[src/rtl/ex_muldiv_unit.sv]
// Iterative RV32M multiply/divide unit for the execute stage. One op in flight;
// shift-add multiply and restoring divide take 32 cycles, divide corner cases take one.
module ex_muldiv_unit #(
    parameter int XLEN = 32
) (
    input  logic            clk,
    input  logic            rst,
    input  logic            start,
    input  logic [2:0]      funct3,
    input  logic [XLEN-1:0] rs1_val,
    input  logic [XLEN-1:0] rs2_val,
    input  logic [4:0]      rd_in,
    input  logic            flush,
    output logic            stall,
    output logic            done,
    output logic [XLEN-1:0] result,
    output logic [4:0]      rd_out,
    output logic            reg_write_out
);
    localparam logic [1:0] S_IDLE = 2'd0;
    localparam logic [1:0] S_CALC = 2'd1;
    localparam logic [1:0] S_DONE = 2'd2;
    localparam logic [XLEN-1:0] MIN_INT = {1'b1, {(XLEN-1){1'b0}}};

    logic [1:0]        state;
    logic [2:0]        op;
    logic [4:0]        rd_q;
    logic [4:0]        count;
    logic [XLEN-1:0]   a_abs;
    logic [XLEN-1:0]   b_abs;
    logic              neg_q;
    logic              neg_r;
    logic [2*XLEN-1:0] acc;
    logic [XLEN:0]     rem;

    logic              accept;
    logic              is_div;
    logic              sign_a;
    logic              sign_b;
    logic              a_neg;
    logic              b_neg;
    logic              div_by_zero;
    logic              div_ovf;
    logic              special;
    logic [XLEN-1:0]   a_in;
    logic [XLEN-1:0]   b_in;
    logic [XLEN-1:0]   special_res;

    assign accept      = (state == S_IDLE) && start && !flush;
    assign is_div      = funct3[2];
    assign sign_a      = (funct3 == 3'b001) || (funct3 == 3'b010) ||
                         (funct3 == 3'b100) || (funct3 == 3'b110);
    assign sign_b      = (funct3 == 3'b001) || (funct3 == 3'b100) || (funct3 == 3'b110);
    assign a_neg       = sign_a && rs1_val[XLEN-1];
    assign b_neg       = sign_b && rs2_val[XLEN-1];
    assign a_in        = a_neg ? -rs1_val : rs1_val;
    assign b_in        = b_neg ? -rs2_val : rs2_val;
    assign div_by_zero = is_div && (rs2_val == '0);
    assign div_ovf     = is_div && !funct3[0] && (rs1_val == MIN_INT) && (rs2_val == '1);
    assign special     = div_by_zero || div_ovf;

    // funct3[1] separates REM/REMU from DIV/DIVU among the divide ops
    always_comb begin
        special_res = '0;
        if (funct3[1]) begin
            special_res = div_by_zero ? rs1_val : '0;
        end else begin
            special_res = div_by_zero ? '1 : MIN_INT;
        end
    end

    logic [XLEN:0]     mul_sum;
    logic [2*XLEN-1:0] mul_next;
    logic [2*XLEN-1:0] prod;
    logic [XLEN+1:0]   div_shift;
    logic [XLEN+1:0]   div_diff;
    logic              div_ok;
    logic [XLEN:0]     rem_next;
    logic [XLEN-1:0]   quo_next;
    logic [XLEN-1:0]   quo_fix;
    logic [XLEN-1:0]   rem_fix;
    logic [XLEN-1:0]   final_res;

    // Multiply keeps the multiplier in acc's low half and shifts the product in from the top;
    // divide keeps the dividend in acc's low half and shifts quotient bits in from the bottom.
    assign mul_sum   = {1'b0, acc[2*XLEN-1:XLEN]} + (acc[0] ? {1'b0, a_abs} : '0);
    assign mul_next  = {mul_sum, acc[XLEN-1:1]};
    assign div_shift = {rem, acc[XLEN-1]};
    assign div_diff  = div_shift - {2'b00, b_abs};
    assign div_ok    = ~div_diff[XLEN+1];
    assign rem_next  = div_ok ? div_diff[XLEN:0] : div_shift[XLEN:0];
    assign quo_next  = {acc[XLEN-2:0], div_ok};
    assign prod      = neg_q ? -mul_next : mul_next;
    assign quo_fix   = neg_q ? -quo_next : quo_next;
    assign rem_fix   = neg_r ? -rem_next[XLEN-1:0] : rem_next[XLEN-1:0];

    always_comb begin
        final_res = '0;
        case (op)
            3'b000:                 final_res = prod[XLEN-1:0];
            3'b001, 3'b010, 3'b011: final_res = prod[2*XLEN-1:XLEN];
            3'b100, 3'b101:         final_res = quo_fix;
            default:                final_res = rem_fix;
        endcase
    end

    always_ff @(posedge clk or posedge rst) begin
        if (rst) begin
            state  <= S_IDLE;
            op     <= '0;
            rd_q   <= '0;
            count  <= '0;
            a_abs  <= '0;
            b_abs  <= '0;
            neg_q  <= 1'b0;
            neg_r  <= 1'b0;
            acc    <= '0;
            rem    <= '0;
            result <= '0;
            rd_out <= '0;
        end else begin
            case (state)
                S_IDLE: begin
                    if (accept) begin
                        op    <= funct3;
                        rd_q  <= rd_in;
                        a_abs <= a_in;
                        b_abs <= b_in;
                        neg_q <= a_neg ^ b_neg;
                        neg_r <= a_neg;
                        count <= '0;
                        rem   <= '0;
                        acc   <= is_div ? {{XLEN{1'b0}}, a_in} : {{XLEN{1'b0}}, b_in};
                        if (special) begin
                            state  <= S_DONE;
                            result <= special_res;
                            rd_out <= rd_in;
                        end else begin
                            state <= S_CALC;
                        end
                    end
                end
                S_CALC: begin
                    if (flush) begin
                        state <= S_IDLE;
                    end else begin
                        count <= count + 5'd1;
                        acc   <= op[2] ? {{XLEN{1'b0}}, quo_next} : mul_next;
                        rem   <= op[2] ? rem_next : rem;
                        if (count == 5'd31) begin
                            state  <= S_DONE;
                            result <= final_res;
                            rd_out <= rd_q;
                        end
                    end
                end
                default: state <= S_IDLE;
            endcase
        end
    end

    // stall drops in DONE so the EX->WB register captures the result on that edge
    assign stall         = accept || (state == S_CALC);
    assign done          = (state == S_DONE);
    assign reg_write_out = done && (rd_out != 5'd0);

endmodule

[config.mk]
export PLATFORM = ihp-sg13g2
export DESIGN_NAME = ex_muldiv_unit
export DESIGN_NICKNAME = d
export VERILOG_FILES = /design/src/rtl/ex_muldiv_unit.sv
export SDC_FILE = /design/constraint.sdc
export NUM_CORES = 1
export LEC_CHECK = 0
export BUFFER_PORTS_ARGS = -buffer_cell sg13g2_buf_4
export CORE_MARGIN = 30
export CORE_UTILIZATION = 40
export CTS_CLUSTER_DIAMETER = 200
export DETAILED_ROUTE_END_ITERATION = 7
export REMOVE_ABC_BUFFERS = 1
export SYNTH_ARGS = -nofsm -noshare
export SYNTH_HDL_FRONTEND = slang
export SYNTH_SLANG_ARGS = --single-unit
export TNS_END_PERCENT = 50
[constraint.sdc]
create_clock -name clk -period 5.58 [get_ports clk]
set_input_delay 0.837 -clock clk [delete_from_list [all_inputs] [get_ports clk]]
set_output_delay 0.837 -clock clk [all_outputs]
set_load 0.02 [all_outputs]
======== Word-level counts from Yosys, hierarchy flattened ========
Cells that the tools add are included.
word-level totals
  bits in registers ....................... 215
  input port bits ......................... 76
  word-level logic and storage cells ...... 110
operators by class
  reductions and logical operators ........ 30
  bitwise operators ....................... 2
  equal/unequal tests ..................... 20
  muxes and demuxes ....................... 38
  add/sub/neg operators ................... 8
operators with widths
  cell                                                             count
  32-bit 2-to-1 mux                                                12
  64-bit 2-to-1 mux                                                4
  33-bit 2-to-1 mux                                                4
  32-bit negation                                                  4
  64-bit case mux with 2 select lines                              1
  32-bit case mux with 3 select lines                              1
  33-bit case mux with 2 select lines                              1
  32-bit == test, second input constant                            2
  64-bit negation                                                  1
  32-bit case mux with 2 select lines                              1
  34-bit by 32-bit subtractor with 34-bit output                   1
  32-bit by 32-bit adder with 33-bit output                        1
  32-bit logical NOT                                               1
  31-bit 2-to-1 mux                                                1
  5-bit 2-to-1 mux                                                 6
  5-bit case mux with 2 select lines                               2
  3-bit == test, second input constant                             4
  2-bit != test, second input constant                             5
  3-bit by 2-bit == test with 1-bit output, second input constant  3
  1-bit logical AND                                                9
  2-bit 2-to-1 mux                                                 4
  1-bit logical OR                                                 7
  3-bit by 1-bit == test with 1-bit output, second input constant  2
  5-bit by 1-bit adder with 5-bit output, second input constant    1
  other kinds (18)                                                 20

======== Longest topological paths before layout ========
Gate-level depths: netlist (run 1).
  word-level depth ........................ 9
  depth in mapped cells ................... 25

======== Least setup slack after synthesis (run 1) ========
Ideal clock, no wire load.
  path type ............................... input-to-reg
  start point ............................. in rs2_val[0]
  end point ............................... reg result[31]
  stages on the path ...................... 19
  buffers on the path ..................... 3
  path slack .............................. 2.362 ns
  data required time ...................... 5.459 ns
  library setup time ...................... 0.121 ns
  arrival ................................. 3.098 ns
  cells stage by stage .................... buf_1 > nor4_1 > nand4_1 > nor4_2 > nand4_1 > buf_1 > nor4_2 > nand2_1 > nor4_1 > a22oi_1 > a21oi_1 > o21ai_1 > buf_2 > a21oi_1 > and2_1 > o21ai_1 > a21oi_1 > o21ai_1 > nand4_1
on the way
  word-level cells in the longest chain between the ends .. 7
ends and longest elaborated chain
  element                              RTL line  RTL
  start, declared                      11        input logic [XLEN-1:0] rs2_val,
  32-bit logical NOT                   58        assign div_by_zero = is_div && (rs2_val == '0);
  1-bit logical AND                    58
  32-bit 2-to-1 mux                    66        special_res = div_by_zero ? rs1_val : '0;
  32-bit 2-to-1 mux                    65        if (funct3[1]) begin
  32-bit 2-to-1 mux                    134       if (special) begin
  32-bit 2-to-1 mux                    124       if (accept) begin
  32-bit case mux with 2 select lines  122       case (state)
  end signal, assigned                 136       result <= special_res;
  end signal, assigned                 152       result <= final_res;
  end, declared                        16        output logic [XLEN-1:0] result,
Parallel ways exist; a longest one is shown, timed or not. The select of a mux whose other input is x is not followed.
A chain may end at the register's enable or synchronous reset.

======== Worst setup path after layout (run 1) ========
  start point ............................. reg b_abs[1]
  end point ............................... reg result[31]
on the way
  word-level cells in the longest chain between the ends .. 8
ends and longest elaborated chain
  element                                                     RTL line  RTL
  start, declared                                             30        logic [XLEN-1:0] b_abs;
  start signal, assigned                                      128       b_abs <= b_in;
  34-bit by 32-bit subtractor with 34-bit output (*)          89        assign div_diff = div_shift - {2'b00, b_abs};
  33-bit 2-to-1 mux / 1-bit inverter (equally long branches)  91, 90
  32-bit negation (on tied branches)                          95, 94
  32-bit 2-to-1 mux (on tied branches)                        95, 94
  32-bit case mux with 3 select lines (*)                     99        case (op)
  32-bit 2-to-1 mux (*)                                       150       if (count == 5'd31) begin
  32-bit 2-to-1 mux (*)                                       144       if (flush) begin
  32-bit case mux with 2 select lines (*)                     122
Mark *: on every way between the ends. The rest lies on a longest branch, timed or not. The select of a mux whose other input is x is not followed.

==> metrics.yaml, run 1 <==
worstReg2RegEnd: "result[31]"
start_util_pct: 40.56
hold_depth: 2
yosys.area_share.simple_pct: 27.44
synth_area_um2: 37500
ir_drop_v: 0.008230
cp.required_ps: 5710
r2r-start: "b_abs[1]"
cts_tree: "done"
synth_top_area_cell: "dfrbpq_1"
layout-drive-gt1-share_pct: 5.787
fanout_violations: 0
reg2reg_depth: 18
grt_max_degree: 9
die-area_um2: 134100
rsz0062_at_grt: "no"
final_nets: 3048
cts_sinks: 215
min_to: "result[7]"
route.detailed.drc: 0
max_stage_delay_ps: 360
cap_violations: 0
synthTopCellsByCount: "nand2_1 (362), buf_1 (350), o21ai_1 (340)"
critical_path_buf_inv_count: 2
timing.final.crit_share_pct: 76.64
critPathCaptureType: "flip-flop"
crit_start: "b_abs[1]"
finClkSkew_ps: 9.330
wl_per_cell_um: 32.78
dpl.hpwl_um: 80820
hold_viol: 0
ios: 116
synth-xor-area-share_pct: 10.84
antennaDiodeCount: 0
clockRootBuffer: "buf_16"
cp_data_arrival_time_ps: 4400
yosys.area.top_type_share_pct: 28.09
hold_path_class: "flip-flop to flip-flop"
worst_pin_slew_ps: 497.7
gp_congestion: 0.5210
vias_per_cell: 7.109
cts.path.max_buffers: 3
hold_buffers: 0
rows: 80
ant_nets: 0
grt_pass1_wl_um: 145200
yosysSeqAreaShare_pct: 28.09
area_delta_synth_final_pct: 3.784
cp_cell_sequence: "buf_1, nand3b_1, nand3_1, o21ai_1, a21oi_1, o21ai_1, a221oi_1, a21o_1, a221oi_1, buf_1, nand3b_1, xnor2_1, nand4_1, nor4_2, nand4_1, o21ai_1, mux2_1, nand4_1"
yosysWarnings: 1
n_tap_cell: 0
synth_cells: 3010
synth_compound_area_share_pct: 20.73
clock_latency_ps: 260
synth_mux_area_share_pct: 1.984
route.metal3.wl_um: 44910
synth_comb_area_leader: "simple AND/OR/NAND/NOR gates"
top_layer_used: "Metal5"
synthTopCellsByArea: "dfrbpq_1 (28%), o21ai_1 (8.2%), nand2_1 (7.0%)"
cts_resized: 0
pwr_density_cell_nw_per_um2: 166.9
drtIter0Drc: 1524
min-delay-start: "result[7]"
n_fill_cell: 5826
die_x_um: 366.2
drv_slew: 0
first_pass_iters: 5
post-cts-setup-buffers: 0
syn_avg_cell_area_um2: 12.46
globalRouteOverflowTotal: 0
slew_headroom_pct: 80.15
period_needed_ps: 4277
r2r_slack_ps: 1300
synth_seq_cells: 215
finalWorstSetupSlack_ps: 1303
dr_wl_metal4_um: 6170
core_um2: 92460
synth.most_common_cell: "nand2_1"
final_core_util_pct: 42.09
finalSetupViolations: 0
critPathMaxFanout: 8
synthFlopType: "dfrbpq_1"
regArea_um2: 10530
numCtsBuffers: 32
finalWirelength_um: 97410
place_inst: 2938
grt_use_total_pct: 9.212
timing.critical_path.from_type: "flip-flop"
vias: 21127
synth.distinct_cells: 37
tns_ps: 0
multi_input_area_um2: 22870
post-place-ws_ps: 1241
fin_cells: 2972
antenna_found_initial: 0
clkTransAtPathRegs_ps: 30
port_buffers: 115
status: "finished clean"
cts_max_level: 2
clock.fmax_ghz: 0.2338
grt_pass1_vias: 20134
path_class: "flip-flop to flip-flop"
slowest_stage: "o21ai_1"
crit_family: "compound AO/OA/AOI/OAI gates"
wl_metal2_um: 46290
die_y_um: 366.2
power.leakage_nw: 3528
## logic make-up (layout without fill, tap and decap cells)
family | Yosys count | in the layout
AO/OA/AOI/OAI | 772 | 772
XOR/XNOR | 280 | 280
buffers and inverters | 539 | 501
flip-flops | 215 | 215
multiplexers | 41 | 41
AND/OR/NAND/NOR | 1163 | 1163
## routing by layer
metal / up-vias / global-route usage, %
Metal1: 10230 / -
Metal5: - / 0
Metal2: 9996 / 21.66
Metal4: 6 / 0.5762
Metal3: 895 / 15.26
## final cells by class
| type | instances | area share [%] |
|---|---|---|
| multi-input combinational | 2256 | 58.77 |
| inverter | 119 | 1.669 |
| clock buffer | 33 | 3.846 |
| timing repair buffer | 348 | 8.634 |
| clock inverter | 1 | 0.01399 |
| sequential | 215 | 27.06 |
## worst register-to-register path: cells and delay by family (launching register included)
family	cells	stage delay, ps
buf+inv	2	400
compound gates	7	1810
mux	1	130
xor+xnor	1	360
flops	1	170
simple gates	7	1270
## cell usage in the layout, fill, tap and decap left out, drive strengths merged, types with 16 or more instances in the layout
| cell type | netlist | final |
|---|---|---|
| a21o | 51 | 51 |
| a21oi | 237 | 237 |
| a221oi | 87 | 87 |
| a22oi | 57 | 57 |
| and2 | 65 | 65 |
| and3 | 26 | 26 |
| buf | 420 | 381 |
| dfrbpq | 215 | 215 |
| inv | 119 | 120 |
| mux2 | 41 | 41 |
| nand2 | 363 | 363 |
| nand2b | 107 | 107 |
| nand3 | 66 | 66 |
| nand3b | 18 | 18 |
| nand4 | 52 | 52 |
| nor2 | 221 | 221 |
| nor2b | 40 | 40 |
| nor3 | 56 | 56 |
| nor4 | 56 | 56 |
| o21ai | 340 | 340 |
| or2 | 43 | 43 |
| or3 | 16 | 16 |
| or4 | 25 | 25 |
| xnor2 | 171 | 171 |
| xor2 | 109 | 109 |
## flip-flops by register name (all words and copies together), names as in the netlist, 3 cells and up
signal / count
acc: 64
rem: 33
a_abs: 32
b_abs: 32
result: 32
count: 5
rd_out: 5
rd_q: 5
op: 3
## metrics by stage
stage / power, mW / hold WS [ps] / cell area, um2
after floorplan: 4.342 / 271.4 / 34050
after global placement: 5.047 / 279.1 / 37410
after detailed placement: 5.107 / 281.6 / 37410
after CTS: 6.458 / 288.6 / 38920
after global routing: 6.806 / 301.8 / 38920
final: 6.494 / 288.4 / 38920
## power by group
part	internal, mW	switching, mW
registers	2.54	0.327
clock network	0.861	0.486
logic	0.889	1.39
total	4.29	2.20
## worst max path at each step
stage,endpoint,slack (ps),depth (start not counted)
3_5_place_dp,result[31],1240,17
3_3_place_gp,result[31],1340,17
6_report,result[31],1300,18
2_1_floorplan,rem[11],870,6
4_1_cts,result[31],1410,18
5_1_grt,result[31],1010,18
Power figures use the tool's default switching activity.
==> run 2: changes to the inputs <==
==> constraint.sdc (replaced) <==
create_clock -name clk -period 3.6 [get_ports clk]
set_input_delay 0.54 -clock clk [delete_from_list [all_inputs] [get_ports clk]]
set_output_delay 0.54 -clock clk [all_outputs]
set_load 0.02 [all_outputs]
==> run 2 against run 1 <==
  * Total power grew 57%
  * Clock skew down 1.6 ps
  * Highest routed layer unchanged
  * Routed wire length increased by 0.81%
  * Via count rose by 1.9%
  * Hold slack is essentially flat
  * Utilization grew 1.2 points
  * Setup slack worse by 1100 ps
  * Sequential power grew 54%
  * Fmax rose by 27%
  * Cell area is 2.9% higher
  * Largest cell class unchanged
==> metrics.yaml, run 2 (synthesized netlist as in run 1, its figures left out) <==
status: "finished clean"
clockRootBuffer: "buf_16"
antenna_found_initial: 0
finalSetupViolations: 0
wl_metal2_um: 46910
power.leakage_nw: 3466
n_fill_cell: 5778
grt_use_total_pct: 9.236
ios: 116
finalWirelength_um: 98200
largest_register_ffs: 64
clock.fmax_ghz: 0.2968
final_common_cell: "nand2_1"
cts.path.max_buffers: 3
cp_cell_sequence: "or4_1, or4_1, nor4_2, buf_2, nand3_1, nor4_2, and4_1, and4_1, nand4_1, nor4_1, o21ai_1, buf_1, nor4_2, nor2_1, xnor2_1, a221oi_1, o21ai_1, a21o_1"
grt_pass1_vias: 20293
max_stage_delay_ps: 280
rows: 80
area_delta_synth_final_pct: 6.750
die_x_um: 366.2
dpl.hpwl_um: 81870
critPathCaptureType: "flip-flop"
regArea_um2: 10540
cts_sinks: 215
vias: 21531
grt_max_degree: 9
hold_depth: 2
post-place-ws_ps: 4.602
worst_pin_slew_ps: 533.6
vias_per_cell: 6.961
wl_per_cell_um: 31.75
timing.critical_path.from_type: "flip-flop"
clkTransAtPathRegs_ps: 30
drv_slew: 0
regMostFlops: "acc"
timing.final.crit_share_pct: 93.58
mostFrequentLayoutCells: "nand2_1 (362), o21ai_1 (340), buf_1 (322)"
antennaDiodeCount: 0
hold_buffers: 0
slew_headroom_pct: 78.72
reg2reg_depth: 18
final_nets: 3169
die-area_um2: 134100
critPathMaxFanout: 8
dr_wl_metal4_um: 6622
fanout_violations: 0
cts_max_level: 2
path_class: "flip-flop to flip-flop"
ir_drop_v: 0.007403
route.metal3.wl_um: 44400
grt_pass1_wl_um: 146000
hold_path_class: "flip-flop to flip-flop"
final_area_um2: 40030
cpMostUsedCell: "nor4_2"
placedInstanceArea_um2: 38150
port_buffers: 115
numCtsBuffers: 32
total_power_mw: 10.19
pwr_density_cell_nw_per_um2: 254.5
die_y_um: 366.2
n_tap_cell: 0
finalWorstSetupSlack_ps: 231.2
drtIter0Drc: 1877
cap_violations: 0
gp_congestion: 0.5118
finClkSkew_ps: 7.721
top_layer_used: "Metal5"
route.detailed.drc: 0
hold_viol: 0
clock_latency_ps: 260
period_needed_ps: 3369
slowest_stage: "or4_1"
ant_nets: 0
start_util_pct: 40.56
layout-drive-gt1-share_pct: 7.307
first_pass_iters: 5
top_regs: "acc x64, rem x33"
cp_data_arrival_time_ps: 3510
multi_input_area_um2: 22980
globalRouteOverflowTotal: 0
cp.required_ps: 3740
core_um2: 92460
cts_tree: "done"
## run 2: changes by cell type in the layout (fill, tap and decap cells not counted), moves of 5 or more
cell / change
buf_1: +89
nor4_2: +6
dfrbpq_1: -6
nor4_1: -6
buf_2: +25
dfrbpq_2: +6
buf_4: +5
## run 2: layout make-up
| type | instances | area share (%) |
|---|---|---|
| multi-input cells | 2256 | 57.41 |
| clock buffers | 33 | 3.739 |
| clock inverters | 1 | 0.01360 |
| inverters | 119 | 1.623 |
| flip-flops and latches | 215 | 26.34 |
| repair buffers | 469 | 10.87 |
## run 2: metrics by stage
stage | instances | TNS, ps | util (%) | hold slack (ps)
2_1_floorplan | 2590 | -216040 | - | 271.4
3_3_place_gp | 3026 | 0 | 41.26 | 272.9
3_5_place_dp | 3026 | 0 | 41.26 | 277.4
4_1_cts | 3061 | 0 | 42.89 | 285.6
5_1_grt | 3093 | -46.96 | 43.29 | 297.4
6_report | 3093 | 0 | 43.29 | 288.2
## run 2: metal layers
layer / vias up / GRT usage, %
Metal5: - / 0.05613
Metal4: 20 / 0.3684
Metal3: 1038 / 15.07
Metal2: 10001 / 22.14
Metal1: 10472 / -
## run 2: timing repair
action                     in CTS  in global routing
gates resized for setup         0                 26
setup buffers                   1                 32
pin swaps                       1                 24
setup endpoints to repair       1                 30
## run 2: power by group
part | switching [mW] | internal [mW]
clock | 0.744 | 1.33
combinational | 2.23 | 1.47
sequential | 0.473 | 3.94
## run 2: worst paths after layout
path / from / to / slack [ps]
max: acc[9] / result[23] / 230
min in group asynchronous: rst / rem[15] / 710
min reg2reg: result[15] / result[15] / 290
min: result[15] / result[15] / 290
max in group asynchronous: rst / result[12] / 1980
max reg2reg: acc[9] / result[23] / 230
## run 2: critical path, delay by kind of cell, from the launching register on
kind | cells | cell delay [ps]
and+or+nand+nor | 11 | 1960
AOI/OAI and AO/OA | 4 | 650
DFF | 1 | 260
buffers and inverters | 2 | 260
xor gates and xnor gates | 1 | 120
==> run 3: changes to the inputs <==
--- a/config.mk
+++ b/config.mk
@@ -6,6 +6,7 @@
 export NUM_CORES = 1
 export LEC_CHECK = 0
 export BUFFER_PORTS_ARGS = -buffer_cell sg13g2_buf_4
+export CORE_ASPECT_RATIO = 1.75
 export CORE_MARGIN = 30
 export CORE_UTILIZATION = 40
 export CTS_CLUSTER_DIAMETER = 200
==> run 3 against run 2 <==
  * Clock skew is 5.1 ps higher
  * Hold slack worse by 1.2 ps
  * Critical path type unchanged
  * Clock-buffer cell count stayed put
  * Clock power hardly changed
==> metrics.yaml, run 3 (synthesized netlist as in run 1, its figures left out) <==
layout-drive-gt1-share_pct: 6.589
first_pass_iters: 5
critPathCaptureType: "flip-flop"
worst_pin_slew_ps: 505.5
top_regs: "acc x64, rem x33"
n_fill_cell: 5949
cap_violations: 0
clkTransAtPathRegs_ps: 30
hold_depth: 2
numCtsBuffers: 32
slew_headroom_pct: 79.84
hold_ws_ps: 287.0
ant_nets: 0
timing.critical_path.from_type: "flip-flop"
globalRouteOverflowTotal: 0
p_sw_mw: 3.458
power.leakage_nw: 3517
finClkSkew_ps: 12.83
reg2reg_depth: 20
cts_tree: "done"
regArea_um2: 10530
final_common_cell: "nand2_1"
cts_max_level: 2
regMostFlops: "acc"
hold_buffers: 0
r2r_slack_ps: 100
cts_sinks: 215
pwr_density_cell_nw_per_um2: 256.2
crit_start: "rem[25]"
port_buffers: 115
worstReg2RegEnd: "result[30]"
grt_pass1_vias: 19864
antenna_found_initial: 2
path_class: "flip-flop to flip-flop"
rows: 107
gp_congestion: 0.5395
p_int_mw: 6.742
grt_pass1_wl_um: 148500
mostFrequentLayoutCells: "nand2_1 (362), o21ai_1 (340), buf_1 (318)"
start_util_pct: 40.16
vias_per_cell: 7.181
endpoint: "result[30]"
tns_ps: 0
dpl.hpwl_um: 84550
finalWirelength_um: 101200
route.detailed.drc: 0
vias: 22124
status: "finished clean"
die_x_um: 291.5
drv_slew: 0
clockRootBuffer: "buf_16"
wl_metal2_um: 52650
final_core_util_pct: 42.65
ios: 116
hold_path_class: "flip-flop to flip-flop"
cts.path.max_buffers: 3
antennaDiodeCount: 0
area_delta_synth_final_pct: 6.213
wl_per_cell_um: 32.84
core_um2: 93380
clkPwrFrac_pct: 20.6
switching_share_pct: 33.89
multi_input_area_um2: 22910
ir_drop_v: 0.01497
p_comb_share_pct: 36.2
route.metal3.wl_um: 37070
cp_data_arrival_time_ps: 3640
clock_latency_ps: 270
timing.final.crit_share_pct: 97.26
finalSetupViolations: 0
dr_wl_metal4_um: 11410
pwr-share-seq_pct: 43.2
clock.fmax_ghz: 0.2856
final_nets: 3157
grt_max_degree: 9
n_tap_cell: 0
fanout_violations: 0
critPathMaxFanout: 8
largest_register_ffs: 64
cp.required_ps: 3740
die_y_um: 465.0
hold_viol: 0
drtIter0Drc: 2035
period_needed_ps: 3501
grt_use_total_pct: 9.481
die-area_um2: 135500
r2r-start: "rem[25]"
==> run 3: cell types whose count changed in the layout (fill, tap and decap cells not counted), moves of 4 or more <==
cell	previous run	this run
buf_2	25	18
dfrbpq_1	209	214
dfrbpq_2	6	1
buf_1	322	318
nor4_1	34	38
nor4_2	22	18
==> run 3: critical path, stage by stage, from the launching register on <==
cell and delay, ps:
dfrbpq_1 280, nor2b_1 220, a21oi_1 80, o21ai_1 110, buf_2 120, a221oi_1 100
nor4_2 310, o21ai_1 170, a21o_1 200, a221oi_1 260, buf_2 200, nand2b_2 160
buf_2 150, nor3_1 70, xnor2_1 170, and3_1 170, nand4_1 160, buf_1 130
and2_1 90, a221oi_1 150, a22oi_1 80
==> run 3: through the flow <==
step	area, um2	instances	setup slack [ps]	power, mW
after floorplan	34050	2590	-814.5	6.730
after global placement	38040	3018	13.94	7.947
after detailed placement	38040	3018	-49.89	8.033
after CTS	39550	3053	15.92	10.13
after global routing	39830	3081	-56.73	10.70
final	39830	3081	98.79	10.20
==> run 3: metal layers <==
layer / track usage [%] / part of all wire, % / up-vias
Metal3: 12.02 / 37 / 1335
Metal1: - / - / 10449
Metal2: 26.09 / 52 / 10328
Metal5: 0 / 0.034 / -
Metal4: 1.449 / 11 / 12
==> run 3: worst min-delay path by stage <==
stage	from	to	slack, ps
2_1_floorplan	a_abs[23]	a_abs[23]	270
3_3_place_gp	rem[31]	rem[31]	280
3_5_place_dp	result[7]	result[7]	280
4_1_cts	result[7]	result[7]	290
5_1_grt	result[7]	result[7]	310
6_report	result[7]	result[7]	290
==> run 3: timing repair <==
action | 4_1_cts | 5_1_grt
gates cloned | 0 | 0
resized for setup | 0 | 10
setup buffers | 1 | 28
endpoints found under the setup margin | 1 | 29
pin swaps | 1 | 19
==> run 3: power groups by stage <==
| stage | Combinational, mW | Clock, mW | Sequential [mW] |
|---|---|---|---|
| final | 3.70 | 2.10 | 4.41 |
| after global routing | 4.05 | 2.18 | 4.47 |
| after CTS | 3.63 | 2.10 | 4.40 |
| after detailed placement | 3.61 | 0 | 4.43 |
| after global placement | 3.54 | 0 | 4.41 |
| after floorplan | 2.24 | 0 | 4.49 |
==> run 3: cell type report <==
| cell class | count | area share (%) |
|---|---|---|
| clock buffers | 33 | 3.758 |
| clock inverters | 1 | 0.01367 |
| inverters | 119 | 1.631 |
| multi-input cells | 2256 | 57.51 |
| flip-flops and latches | 215 | 26.45 |
| repair buffers | 457 | 10.64 |
